### config.mk
export PLATFORM = asap7
export DESIGN_NAME = alu_exec_unit
export DESIGN_NICKNAME = d
export VERILOG_FILES = /design/src/rtl/alu_exec_unit.sv
export SDC_FILE = /design/constraint.sdc
export NUM_CORES = 1
export LEC_CHECK = 0
export BUFFER_PORTS_ARGS = -buffer_cell BUFx4_ASAP7_75t_R
export CAP_MARGIN = 20
export CORE_MARGIN = 0.75
export CORE_UTILIZATION = 35
export CORNER = BC
export CTS_CLUSTER_DIAMETER = 8
export DETAILED_ROUTE_END_ITERATION = 10
export MAX_ROUTING_LAYER = M5
export SKIP_CTS_REPAIR_TIMING = 1
export SLEW_MARGIN = 10
export SYNTH_ARGS = -nofsm -noshare
export SYNTH_HDL_FRONTEND = slang
export SYNTH_SLANG_ARGS = --single-unit
export TNS_END_PERCENT = 20
### constraint.sdc
# times in ps, capacitances in fF
create_clock -name clk -period 310 [get_ports clk]
set_clock_uncertainty 15 [all_clocks]
set_input_delay 46.5 -clock clk [delete_from_list [all_inputs] [get_ports clk]]
set_output_delay 46.5 -clock clk [all_outputs]
set_load 1 [all_outputs]
### src/rtl/alu_exec_unit.sv
// Execute-stage ALU for the 8-bit pipelined MIPS datapath: single-cycle ops plus
// an iterative shift-add MUL, with valid/ready handshakes on both sides.
module alu_exec_unit #(
    parameter int DATA_W = 8
) (
    input  logic              clk,
    input  logic              rst_n,
    input  logic              flush,
    input  logic              in_valid,
    output logic              in_ready,
    input  logic [2:0]        alu_ctrl,
    input  logic [DATA_W-1:0] op_a,
    input  logic [DATA_W-1:0] op_b,
    output logic              out_valid,
    input  logic              out_ready,
    output logic [DATA_W-1:0] result,
    output logic              zero,
    output logic              ovf
);
    localparam int CNT_W = $clog2(DATA_W + 1);
    localparam int MSB   = DATA_W - 1;

    typedef enum logic {IDLE, MUL_BUSY} state_t;

    state_t            state, state_next;
    logic [DATA_W-1:0] mcand, mplier, acc;
    logic [CNT_W-1:0]  cnt;
    logic              accept, is_mul, mul_done;
    logic [DATA_W-1:0] alu_res, acc_step, sum, diff;
    logic              alu_ovf;

    assign is_mul   = (alu_ctrl == 3'b101);
    assign in_ready = (state == IDLE) && (!out_valid || out_ready) && !flush;
    assign accept   = in_valid && in_ready;
    assign acc_step = mplier[0] ? acc + mcand : acc;
    assign mul_done = (state == MUL_BUSY) && (cnt == CNT_W'(DATA_W - 1));

    always_comb begin
        alu_res = '0;
        alu_ovf = 1'b0;
        sum     = op_a + op_b;
        diff    = op_a - op_b;
        case (alu_ctrl)
            3'b000: begin
                alu_res = sum;
                alu_ovf = (op_a[MSB] == op_b[MSB]) && (sum[MSB] != op_a[MSB]);
            end
            3'b001: begin
                alu_res = diff;
                alu_ovf = (op_a[MSB] != op_b[MSB]) && (diff[MSB] != op_a[MSB]);
            end
            3'b010:  alu_res = op_a & op_b;
            3'b011:  alu_res = op_a | op_b;
            3'b100:  alu_res = {{(DATA_W-1){1'b0}}, ($signed(op_a) < $signed(op_b))};
            3'b110:  alu_res = op_a << op_b[2:0];
            3'b111:  alu_res = op_a >> op_b[2:0];
            default: alu_res = '0;   // MUL result comes from the accumulator
        endcase
    end

    always_comb begin
        state_next = state;
        if (flush) begin
            state_next = IDLE;
        end else begin
            case (state)
                IDLE:     if (accept && is_mul) state_next = MUL_BUSY;
                MUL_BUSY: if (mul_done) state_next = IDLE;
                default:  state_next = IDLE;
            endcase
        end
    end

    always_ff @(posedge clk or negedge rst_n) begin
        if (!rst_n) state <= IDLE;
        else        state <= state_next;
    end

    always_ff @(posedge clk or negedge rst_n) begin
        if (!rst_n) begin
            mcand     <= '0;
            mplier    <= '0;
            acc       <= '0;
            cnt       <= '0;
            result    <= '0;
            zero      <= 1'b1;
            ovf       <= 1'b0;
            out_valid <= 1'b0;
        end else if (flush) begin
            // Squash: drop any pending result, leave result bits as they were.
            cnt       <= '0;
            out_valid <= 1'b0;
        end else begin
            if (accept && is_mul) begin
                mcand  <= op_a;
                mplier <= op_b;
                acc    <= '0;
                cnt    <= '0;
            end else if (state == MUL_BUSY) begin
                acc    <= acc_step;
                mcand  <= mcand << 1;
                mplier <= mplier >> 1;
                cnt    <= cnt + 1'b1;
            end

            if (accept && !is_mul) begin
                result    <= alu_res;
                zero      <= (alu_res == '0);
                ovf       <= alu_ovf;
                out_valid <= 1'b1;
            end else if (mul_done) begin
                result    <= acc_step;
                zero      <= (acc_step == '0);
                ovf       <= 1'b0;
                out_valid <= 1'b1;
            end else if (out_valid && out_ready) begin
                out_valid <= 1'b0;
            end
        end
    end
endmodule

### asap7_excerpts/config.mk
# Some lines of asap7/config.mk
# The design's config.mk overrides what is set with ?=.
export DONT_USE_CELLS          = *x1p*_ASAP7* *xp*_ASAP7*
export DONT_USE_CELLS          += SDF* ICG*
export PLACE_DENSITY ?= 0.60
export MIN_ROUTING_LAYER       ?= M2
export MIN_CLK_ROUTING_LAYER   ?= M4
export MAX_ROUTING_LAYER       ?= M7
### asap7_excerpts/tech.lef
# Some lines of asap7/lef/asap7_tech_1x_201209.lef
LAYER M1
  TYPE ROUTING ;
  DIRECTION VERTICAL ;
  PITCH 0.036 ;
  WIDTH 0.018 ;
END M1
LAYER M2
  TYPE ROUTING ;
  DIRECTION HORIZONTAL ;
  WIDTH 0.018 ;
  PITCH 0.045 0.036 ;
END M2
LAYER M3
  TYPE ROUTING ;
  DIRECTION VERTICAL ;
  PITCH 0.036 ;
  WIDTH 0.018 ;
END M3
LAYER M4
  TYPE ROUTING ;
  DIRECTION HORIZONTAL ;
  PITCH 0.048 ;
  WIDTH 0.024 ;
END M4
LAYER M5
  TYPE ROUTING ;
  DIRECTION VERTICAL ;
  PITCH 0.048 ;
  WIDTH 0.024 ;
END M5
LAYER M6
  TYPE ROUTING ;
  DIRECTION HORIZONTAL ;
  PITCH 0.064 ;
  WIDTH 0.032 ;
END M6
LAYER M7
  TYPE ROUTING ;
  DIRECTION VERTICAL ;
  PITCH 0.064 ;
  WIDTH 0.032 ;
  TYPE ROUTING ;
  DIRECTION VERTICAL ;
END M7
# Some lines of asap7/lef/asap7sc7p5t_28_R_1x_220121a.lef
SITE asap7sc7p5t
  CLASS CORE ;
  SIZE 0.054 BY 0.270 ;
END asap7sc7p5t
### asap7_excerpts/setRC.tcl
# Some lines of asap7/setRC.tcl
# kohm/um and fF/um, for estimates until the routed wires are extracted.
set_layer_rc -layer M2 -resistance 4.62311E-02 -capacitance 1.84542E-01
set_layer_rc -layer M3 -resistance 3.63251E-02 -capacitance 1.53955E-01
set_layer_rc -layer M4 -resistance 2.03083E-02 -capacitance 1.89434E-01
set_layer_rc -layer M5 -resistance 1.93005E-02 -capacitance 1.71593E-01
set_layer_rc -layer M6 -resistance 1.18619E-02 -capacitance 1.76146E-01
set_layer_rc -layer M7 -resistance 1.25311E-02 -capacitance 1.47030E-01
set_wire_rc -signal -resistance 3.23151E-02 -capacitance 1.73323E-01
set_wire_rc -clock -resistance 5.13971E-02 -capacitance 1.44549E-01
### asap7_excerpts/cells.lib
/* An excerpt, not the whole library; the values are those that the flow read. Cells: for some kinds
   of gate, the type with the most instances after synthesis. Some cells of the worst setup path
   after layout are included. Some of that path's arcs have their delay table, in full. Where
   several tables fit an arc's edges, the slowest sets its delay; tables that set no delay on this
   path are left out. The other tables are samples, cut to their first index points. Units and
   nominal conditions, the same in each file, are given once. Other cells, attributes and tables are
   omitted. */
/* asap7/lib/NLDM/asap7sc7p5t_AO_RVT_FF_nldm_211120.lib.gz */
library (asap7sc7p5t_AO_RVT_FF_nldm_211120) {
  delay_model : table_lookup;
  capacitive_load_unit (1,ff);
  leakage_power_unit : "1pW";
  time_unit : "1ps";
  voltage_unit : "1V";
  nom_temperature : 0;
  nom_voltage : 0.77;
  operating_conditions (PVT_0P77V_0C) {
    process : 1;
    temperature : 0;
    voltage : 0.77;
  }
  lu_table_template (delay_template_7x7_x1) {
    variable_1 : input_net_transition;
    variable_2 : total_output_net_capacitance;
  }
  cell (AO21x1_ASAP7_75t_R) {
    area : 0.08748;
    leakage_power () {
      value : 82.0151;
    }
    pin (Y) {
      direction : output;
      function : "(A1 * A2) + (B)";
    }
    pin (A1) {
      direction : input;
      capacitance : 0.620008;
    }
    pin (A2) {
      direction : input;
      capacitance : 0.634173;
    }
    pin (B) {
      direction : input;
      capacitance : 0.634463;
    }
  }
  cell (AO221x1_ASAP7_75t_R) {
    area : 0.1458;
    pin (Y) {
      direction : output;
      function : "(A1 * A2) + (B1 * B2) + (C)";
      timing () {
        related_pin : "B1";
        timing_sense : positive_unate;
        timing_type : combinational;
        when : "(A1 * !A2 * B2 * !C)";
        cell_fall (delay_template_7x7_x1) {
          index_1 ("5, 10, 20, 40, 80, 160, 320");
          index_2 ("0.72, 1.44, 2.88, 5.76, 11.52, 23.04, 46.08");
          values ( \
            "18.9433, 21.4987, 25.7485, 33.1131, 46.804, 73.5216, 126.769", \
            "20.1739, 22.728, 26.9718, 34.3538, 48.0323, 74.7578, 128.008", \
            "22.983, 25.516, 29.7602, 37.0739, 50.7698, 77.4887, 130.735", \
            "27.4806, 30.0588, 34.447, 41.9066, 55.4943, 82.2339, 135.474", \
            "33.7214, 36.3988, 40.7846, 48.3255, 62.1979, 89.0992, 142.342", \
            "42.3718, 45.2778, 49.8501, 57.498, 71.3499, 98.2934, 151.897", \
            "54.7402, 57.9834, 62.9712, 70.942, 84.9556, 111.766, 165.173" \
          );
        }
      }
    }
    pin (A1) {
      direction : input;
      capacitance : 0.524398;
    }
    pin (A2) {
      direction : input;
      capacitance : 0.490212;
    }
    pin (B1) {
      direction : input;
      capacitance : 0.570435;
    }
    pin (B2) {
      direction : input;
      capacitance : 0.537586;
    }
    pin (C) {
      direction : input;
      capacitance : 0.534412;
    }
  }
}
/* asap7/lib/NLDM/asap7sc7p5t_INVBUF_RVT_FF_nldm_220122.lib.gz */
library (asap7sc7p5t_INVBUF_RVT_FF_nldm_211120) {
  cell (INVx1_ASAP7_75t_R) {
    area : 0.04374;
    leakage_power () {
      value : 32.6162;
    }
    pin (Y) {
      direction : output;
      function : "!A";
    }
    pin (A) {
      direction : input;
      capacitance : 0.683716;
    }
  }
}
/* asap7/lib/NLDM/asap7sc7p5t_OA_RVT_FF_nldm_211120.lib.gz */
library (asap7sc7p5t_OA_RVT_FF_nldm_211120) {
  cell (OAI21x1_ASAP7_75t_R) {
    area : 0.11664;
    leakage_power () {
      value : 91.5746;
    }
    pin (Y) {
      direction : output;
      function : "(!A1 * !A2) + (!B)";
    }
    pin (A1) {
      direction : input;
      capacitance : 1.23921;
    }
    pin (A2) {
      direction : input;
      capacitance : 1.07892;
    }
    pin (B) {
      direction : input;
      capacitance : 1.37889;
    }
  }
}
/* asap7/lib/NLDM/asap7sc7p5t_SIMPLE_RVT_FF_nldm_211120.lib.gz */
library (asap7sc7p5t_SIMPLE_RVT_FF_nldm_250407) {
  lu_table_template (delay_template_7x7) {
    variable_1 : input_net_transition;
    variable_2 : total_output_net_capacitance;
  }
  cell (AND2x2_ASAP7_75t_R) {
    area : 0.08748;
    cell_leakage_power : 91.3895;
    leakage_power () {
      value : 91.3895;
    }
    pin (Y) {
      direction : output;
      function : "(A * B)";
      timing () {
        related_pin : "B";
        timing_sense : positive_unate;
        timing_type : combinational;
        cell_rise (delay_template_7x7) {
          index_1 ("5, 10, 20, 40, 80, 160, 320");
          index_2 ("1.44, 2.88, 5.76, 11.52, 23.04, 46.08, 92.16");
          values ( \
            "14.5526, 17.064, 21.3821, 29.3052, 44.6323, 75.0805, 135.871", \
            "16.0074, 18.5079, 22.8394, 30.7643, 46.0984, 76.553, 137.348", \
            "18.674, 21.1732, 25.5252, 33.439, 48.7714, 79.2408, 140.036", \
            "22.2, 24.7497, 29.1523, 37.1895, 52.5519, 83.0027, 143.811", \
            "26.787, 29.3834, 33.8191, 41.8233, 57.2419, 87.7866, 148.593", \
            "32.2677, 35.0826, 39.6322, 47.6557, 62.9111, 93.4601, 154.605", \
            "38.3376, 41.5458, 46.4652, 54.6509, 69.957, 100.328, 161.188" \
          );
        }
      }
    }
    pin (A) {
      direction : input;
      capacitance : 0.565527;
    }
    pin (B) {
      direction : input;
      capacitance : 0.577011;
    }
  }
  cell (XNOR2x2_ASAP7_75t_R) {
    area : 0.16038;
    pin (Y) {
      direction : output;
      function : "(A * B) + (!A * !B)";
      timing () {
        related_pin : "A";
        timing_sense : non_unate;
        timing_type : combinational;
        cell_rise (delay_template_7x7) {
          index_1 ("5, 10, 20, 40, 80, 160, 320");
          index_2 ("1.44, 2.88, 5.76, 11.52, 23.04, 46.08, 92.16");
          values ( \
            "20.7353, 23.0027, 27.0735, 34.8093, 50.057, 80.4482, 141.163", \
            "21.8907, 24.1635, 28.2302, 35.9698, 51.2082, 81.6053, 142.325", \
            "23.9129, 26.1828, 30.26, 37.9975, 53.2424, 83.6396, 144.36", \
            "26.8231, 29.0927, 33.1683, 40.911, 56.1569, 86.5518, 147.274", \
            "31.0096, 33.2846, 37.3655, 45.1078, 60.3724, 90.7595, 151.457", \
            "37.1066, 39.3993, 43.4907, 51.2607, 66.5124, 96.9251, 157.647", \
            "45.9423, 48.2674, 52.3752, 60.1464, 75.4276, 105.762, 166.506" \
          );
        }
      }
    }
    pin (A) {
      direction : input;
      capacitance : 1.08224;
    }
    pin (B) {
      direction : input;
      capacitance : 1.01434;
    }
  }
}
/* asap7/lib/NLDM/asap7sc7p5t_SEQ_RVT_FF_nldm_220123.lib */
library (asap7sc7p5t_SEQ_RVT_FF_nldm_220123) {
  power_lut_template (passive_power_template_7x1) {
    variable_1 : input_transition_time;
  }
  cell (DFFASRHQNx1_ASAP7_75t_R) {
    area : 0.37908;
    leakage_power () {
      value : 190.671;
    }
    pin (QN) {
      direction : output;
      function : "IQN";
    }
    pin (CLK) {
      direction : input;
      capacitance : 0.503152;
      internal_power () {
        when : "(!D * !RESETN * !SETN * !QN)";
        rise_power (passive_power_template_7x1) {
          index_1 ("5, 10, 20");
          values ( \
            "0.3345, 0.32966, 0.324972" \
          );
        }
      }
    }
    pin (D) {
      direction : input;
      capacitance : 0.623429;
    }
    pin (RESETN) {
      direction : input;
      capacitance : 0.802909;
    }
    pin (SETN) {
      direction : input;
      capacitance : 1.16446;
    }
    ff (IQN,IQNN) {
      clear : "!SETN";
      clocked_on : "CLK";
      next_state : "!D";
      preset : "!RESETN";
    }
  }
}
Use of the excerpt's cells after synthesis:

Cells by type
* AO21x1: count 46, total area 4.024 µm²
* INVx1: count 44, total area 1.925 µm²
* AND2x2: count 43, total area 3.762 µm²
* DFFASRHQNx1: count 40, total area 15.163 µm²
* OAI21x1: count 18, total area 2.100 µm²
* XNOR2x2: count 17, total area 2.726 µm²
* AO221x1: count 15, total area 2.187 µm²
* other types (36): count 233, total area 27.862 µm²
* total: count 456, total area 59.749 µm²

Slew, load and delay along the final worst setup path:

Extracted parasitics: loads include the wires, and delays are computed at the effective capacitance, not at the whole load.

* path type: flip-flop to flip-flop
* clock arrival at the launching flip-flop: 42.8 ps

Arcs
* DFFASRHQNx1: timing arc CLK -> QN, transitions rise -> fall, input wire delay 0.0 ps, slew at the input 17.3 ps, output load 3.31 fF, arc delay 51.7 ps, arrival at the output 94.4 ps
* OA22x2: timing arc A2 -> Y, transitions fall -> fall, input wire delay 0.1 ps, slew at the input 29.5 ps, output load 1.21 fF, arc delay 23.9 ps, arrival at the output 118.5 ps
* AO221x1: timing arc B1 -> Y, transitions fall -> fall, input wire delay 0.1 ps, slew at the input 8.3 ps, output load 1.43 fF, arc delay 22.2 ps, arrival at the output 140.8 ps
* AND2x2: timing arc B -> Y, transitions fall -> fall, input wire delay 0.1 ps, slew at the input 12.5 ps, output load 1.77 fF, arc delay 16.8 ps, arrival at the output 157.7 ps
* FAx1: timing arc CI -> CON, transitions fall -> rise, input wire delay 0.2 ps, slew at the input 8.2 ps, output load 1.15 fF, arc delay 16.7 ps, arrival at the output 174.5 ps
* XNOR2x2: timing arc A -> Y, transitions rise -> rise, input wire delay 0.1 ps, slew at the input 35.4 ps, output load 0.65 fF, arc delay 24.9 ps, arrival at the output 199.5 ps
* AND2x2: timing arc B -> Y, transitions rise -> rise, input wire delay 0.0 ps, slew at the input 7.3 ps, output load 1.13 fF, arc delay 14.6 ps, arrival at the output 214.2 ps
* XNOR2x2: timing arc A -> Y, transitions rise -> fall, input wire delay 0.1 ps, slew at the input 8.3 ps, output load 1.41 fF, arc delay 25.3 ps, arrival at the output 239.6 ps
* OR5x1: timing arc A -> Y, transitions fall -> fall, input wire delay 0.1 ps, slew at the input 8.8 ps, output load 0.74 fF, arc delay 25.7 ps, arrival at the output 265.4 ps
* OR4x1: timing arc A -> Y, transitions fall -> fall, input wire delay 0.1 ps, slew at the input 11.3 ps, output load 1.27 fF, arc delay 25.2 ps, arrival at the output 290.6 ps
* OAI22x1: timing arc B1 -> Y, transitions fall -> rise, input wire delay 0.2 ps, slew at the input 12.9 ps, output load 1.19 fF, arc delay 12.1 ps, arrival at the output 302.9 ps
* AO31x2: timing arc B -> Y, transitions rise -> rise, input wire delay 0.1 ps, slew at the input 17.8 ps, output load 0.70 fF, arc delay 19.5 ps, arrival at the output 322.6 ps

* arrival time: 322.6 ps
* data required time: 326.4 ps
* setup slack: 3.8 ps

==> flow_summary.yaml <==
setup_path:
  worstPathArrival_ps: 323
  endpoint_kind: "flip-flop"
  path_class: "reg2reg"
  crit_required_ps: 326
  critPathLaunchType: "flip-flop"
  cp_max_fo: 4
clock_tree:
  cts.reportedPaths.clkPinSlew_ps: 19
  clk_latency_ps: 44
  cts_max_path_buffers: 2
  numCtsBuffers: 5
  cts_tree: "done"
  clock-sinks: 40
  cts_max_level: 2
  cts-root-buf: "BUFx4"
timing:
  fmax_ghz: 3.265
  fin_crit_ps: 306.2
  hold_viol_final: 0
  setup_viol: 0
  finalCritPeriodShare: 0.9879
  worstMarginPinSlew_ps: 82.46
  rsz0062_at_grt: "yes"
  fin_setup_tns_ps: 0
  finalMaxSlewViolations: 0
  relSlewSlack: 0.7423
logic_synthesis:
  synth_comb_area_leader: "compound AO/OA/AOI/OAI gates"
  yosysTopAreaCellShare: 0.2538
  syn_inst: 456
  netlist_area_um2: 59.75
  synth_adder_area_share: 0.04441
  synth-seq-area-share: 0.2538
  yosys.area.top_type: "DFFASRHQNx1"
  syn_area_per_cell_um2: 0.1310
  synth_flop_cell: "DFFASRHQNx1"
  yosys.area_share.simple: 0.1794
  ys_ff_latch: 40
  synth_compound_area_frac: 0.3673
  synthTopCellsByArea: "DFFASRHQNx1 25%, AO21x1 6.7%, AND2x2 6.3%, AOI211x1 5.6%, XNOR2x2 4.6%"
  yosysUniqueCellTypes: 43
  synth_xor_area_frac: 0.07003
  synthArstFlopShare: 1.000
  yosys_warnings: 1
floorplan:
  row_count: 48
  chipWidth_um: 14.57
  ioPinCount: 36
  die_height_um: 14.57
  die-area_um2: 212.1
  coreArea_um2: 168.7
  start_util: 0.3543
job:
  drv_cap: 0
power:
  seqPwrFrac: 0.281
  vdd_ir_drop_max_uv: 4000
  finalPower_mw: 1.142
  pwr-share-clk: 0.119
  p_int_uw: 712.8
  leakage_nw: 37.82
  switching_share: 0.3757
  p_sw_uw: 429.0
  power.density_mw_per_mm2: 16660
  comb_power_share: 0.600
global_routing:
  grt_pass1_wl_um: 2135
  grt_overflow_total: 0
  grt_max_degree: 41
  track_usage: 0.1023
  grt_pass1_vias: 4181
layout:
  area_growth_pct: 14.74
  final_common_cell: "AO21x1"
  drive_above_1_share: 0.4104
  n_antenna_cell: 0
  final_nets: 563
  layout_common_cells: "46 x AO21x1, 44 x INVx1, 43 x AND2x2"
  stdcell_count: 632
  final_area_um2: 68.56
hold_path:
  min_path_type: "in2async"
placement:
  placedCellCount: 622
  gp_congestion: 0.6383
  port_buffers: 35
  post_dp_cell_area_um2: 67.51
  post-dp-hpwl_um: 1049
route:
  via_per_inst: 7.323
  via_count: 4628
  m4WireLength_um: 102
  drtPass1Iterations: 4
  ant_nets: 0
  dr_wl_m3_um: 645
  drt-total-wl_um: 1334
  drtIter0Drc: 131
  routedLengthm2_um: 564
  routedWlPerCell_um: 2.111
  drcViolationCount: 0
status:
  status: "complete, no violations"
## logic make-up (layout without fill, tap and decap cells)
| logic type | after synthesis | count (layout) |
|---|---|---|
| and+or+nand+nor | 118 | 118 |
| buffers and inverters | 80 | 121 |
| AOI/OAI and AO/OA | 173 | 173 |
| DFF | 40 | 40 |
| other | 1 | 40 |
| adders and majority gates | 18 | 18 |
| xor gates and xnor gates | 26 | 26 |
## critical path, cell delays in order (launching register included)
cell         delay (ps)
DFFASRHQNx1          52
OA22x2               24
AO221x1              22
AND2x2               17
FAx1                 17
XNOR2x2              25
AND2x2               15
XNOR2x2              25
OR5x1                26
OR4x1                25
OAI22x1              12
AO31x2               20
## Yosys cell counts, types with 4 or more instances
master and number:
FAx1 4, OR3x1 10, XOR2x2 8, AOI22x1 6
AOI211x1 19, AO211x2 4, AOI21x1 7, BUFx4f 4
DFFASRHQNx1 40, BUFx3 13, AND3x1 15, MAJx2 14
BUFx2 14, INVx1 44, OR2x2 13, OR4x1 5
OA21x2 16, AO21x1 46, AO32x1 8, NAND2x1 13
OAI21x1 18, AND2x2 43, AND4x1 6, XNOR2x2 17
AO221x1 15, OA211x2 17, NOR2x1 8
## layer usage
metal	global-route usage	vias up	share of wire
M7	-	-	0
M6	-	0	0
M5	0.01752	0	0.016
M4	0.01679	18	0.076
M3	0.1523	214	0.48
M2	0.1956	2640	0.42
M1	-	1756	-
## through the flow
step | utilization | hold slack [ps] | worst slack (ps)
after floorplan | - | 5.708 | 0.7378
after global placement | 0.4002 | 32.87 | 7.123
after detailed placement | 0.4002 | 33.35 | 5.706
after CTS | 0.4056 | -2.848 | 3.582
after global routing | 0.4065 | 5.106 | -1.167
final | 0.4065 | 7.246 | 3.757
## registers in the layout, summed over array words and instances, names as in the netlist
| register | cells |
|---|---|
| mplier | 8 |
| mcand | 8 |
| ovf | 1 |
| state | 1 |
| zero | 1 |
| out_valid | 1 |
| result | 8 |
| acc | 8 |
| cnt | 4 |
## power groups by stage
stage                     logic (mW)  registers [mW]  clock network [mW]
after detailed placement       0.686           0.326                   0
after global placement         0.683           0.325                   0
after global routing           0.716           0.325               0.144
final                          0.685           0.321               0.136
after CTS                      0.688           0.321               0.138
after floorplan                0.528           0.334                   0
## final timing paths
check | startpoint | endpoint | slack, ps | depth (start not counted)
max in group asynchronous | rst_n | zero$_DFFE_PN1P_ | 233 | 2
min | rst_n | cnt[0]$_DFFE_PN0P_ | 7 | 2
min in group clk | op_b[7] | mplier[7]$_DFFE_PN0P_ | 10 | 2
max | acc[1]$_DFFE_PN0P_ | zero$_DFFE_PN1P_ | 4 | 11
max reg2reg | acc[1]$_DFFE_PN0P_ | zero$_DFFE_PN1P_ | 4 | 11
min reg2reg | result[2]$_DFFE_PN0P_ | result[2]$_DFFE_PN0P_ | 33 | 2
## cell type report
class,count,area (µm²)
fill,855,100.1
tie,40,1.750
tap,96,2.799
timing repair buffer,66,6.313
sequential,40,15.16
clock buffer,6,0.7436
inverter,47,2.129
multi-input combinational,335,39.50
clock inverter,2,0.1604
Note: power is estimated with default switching activity, not from simulation.
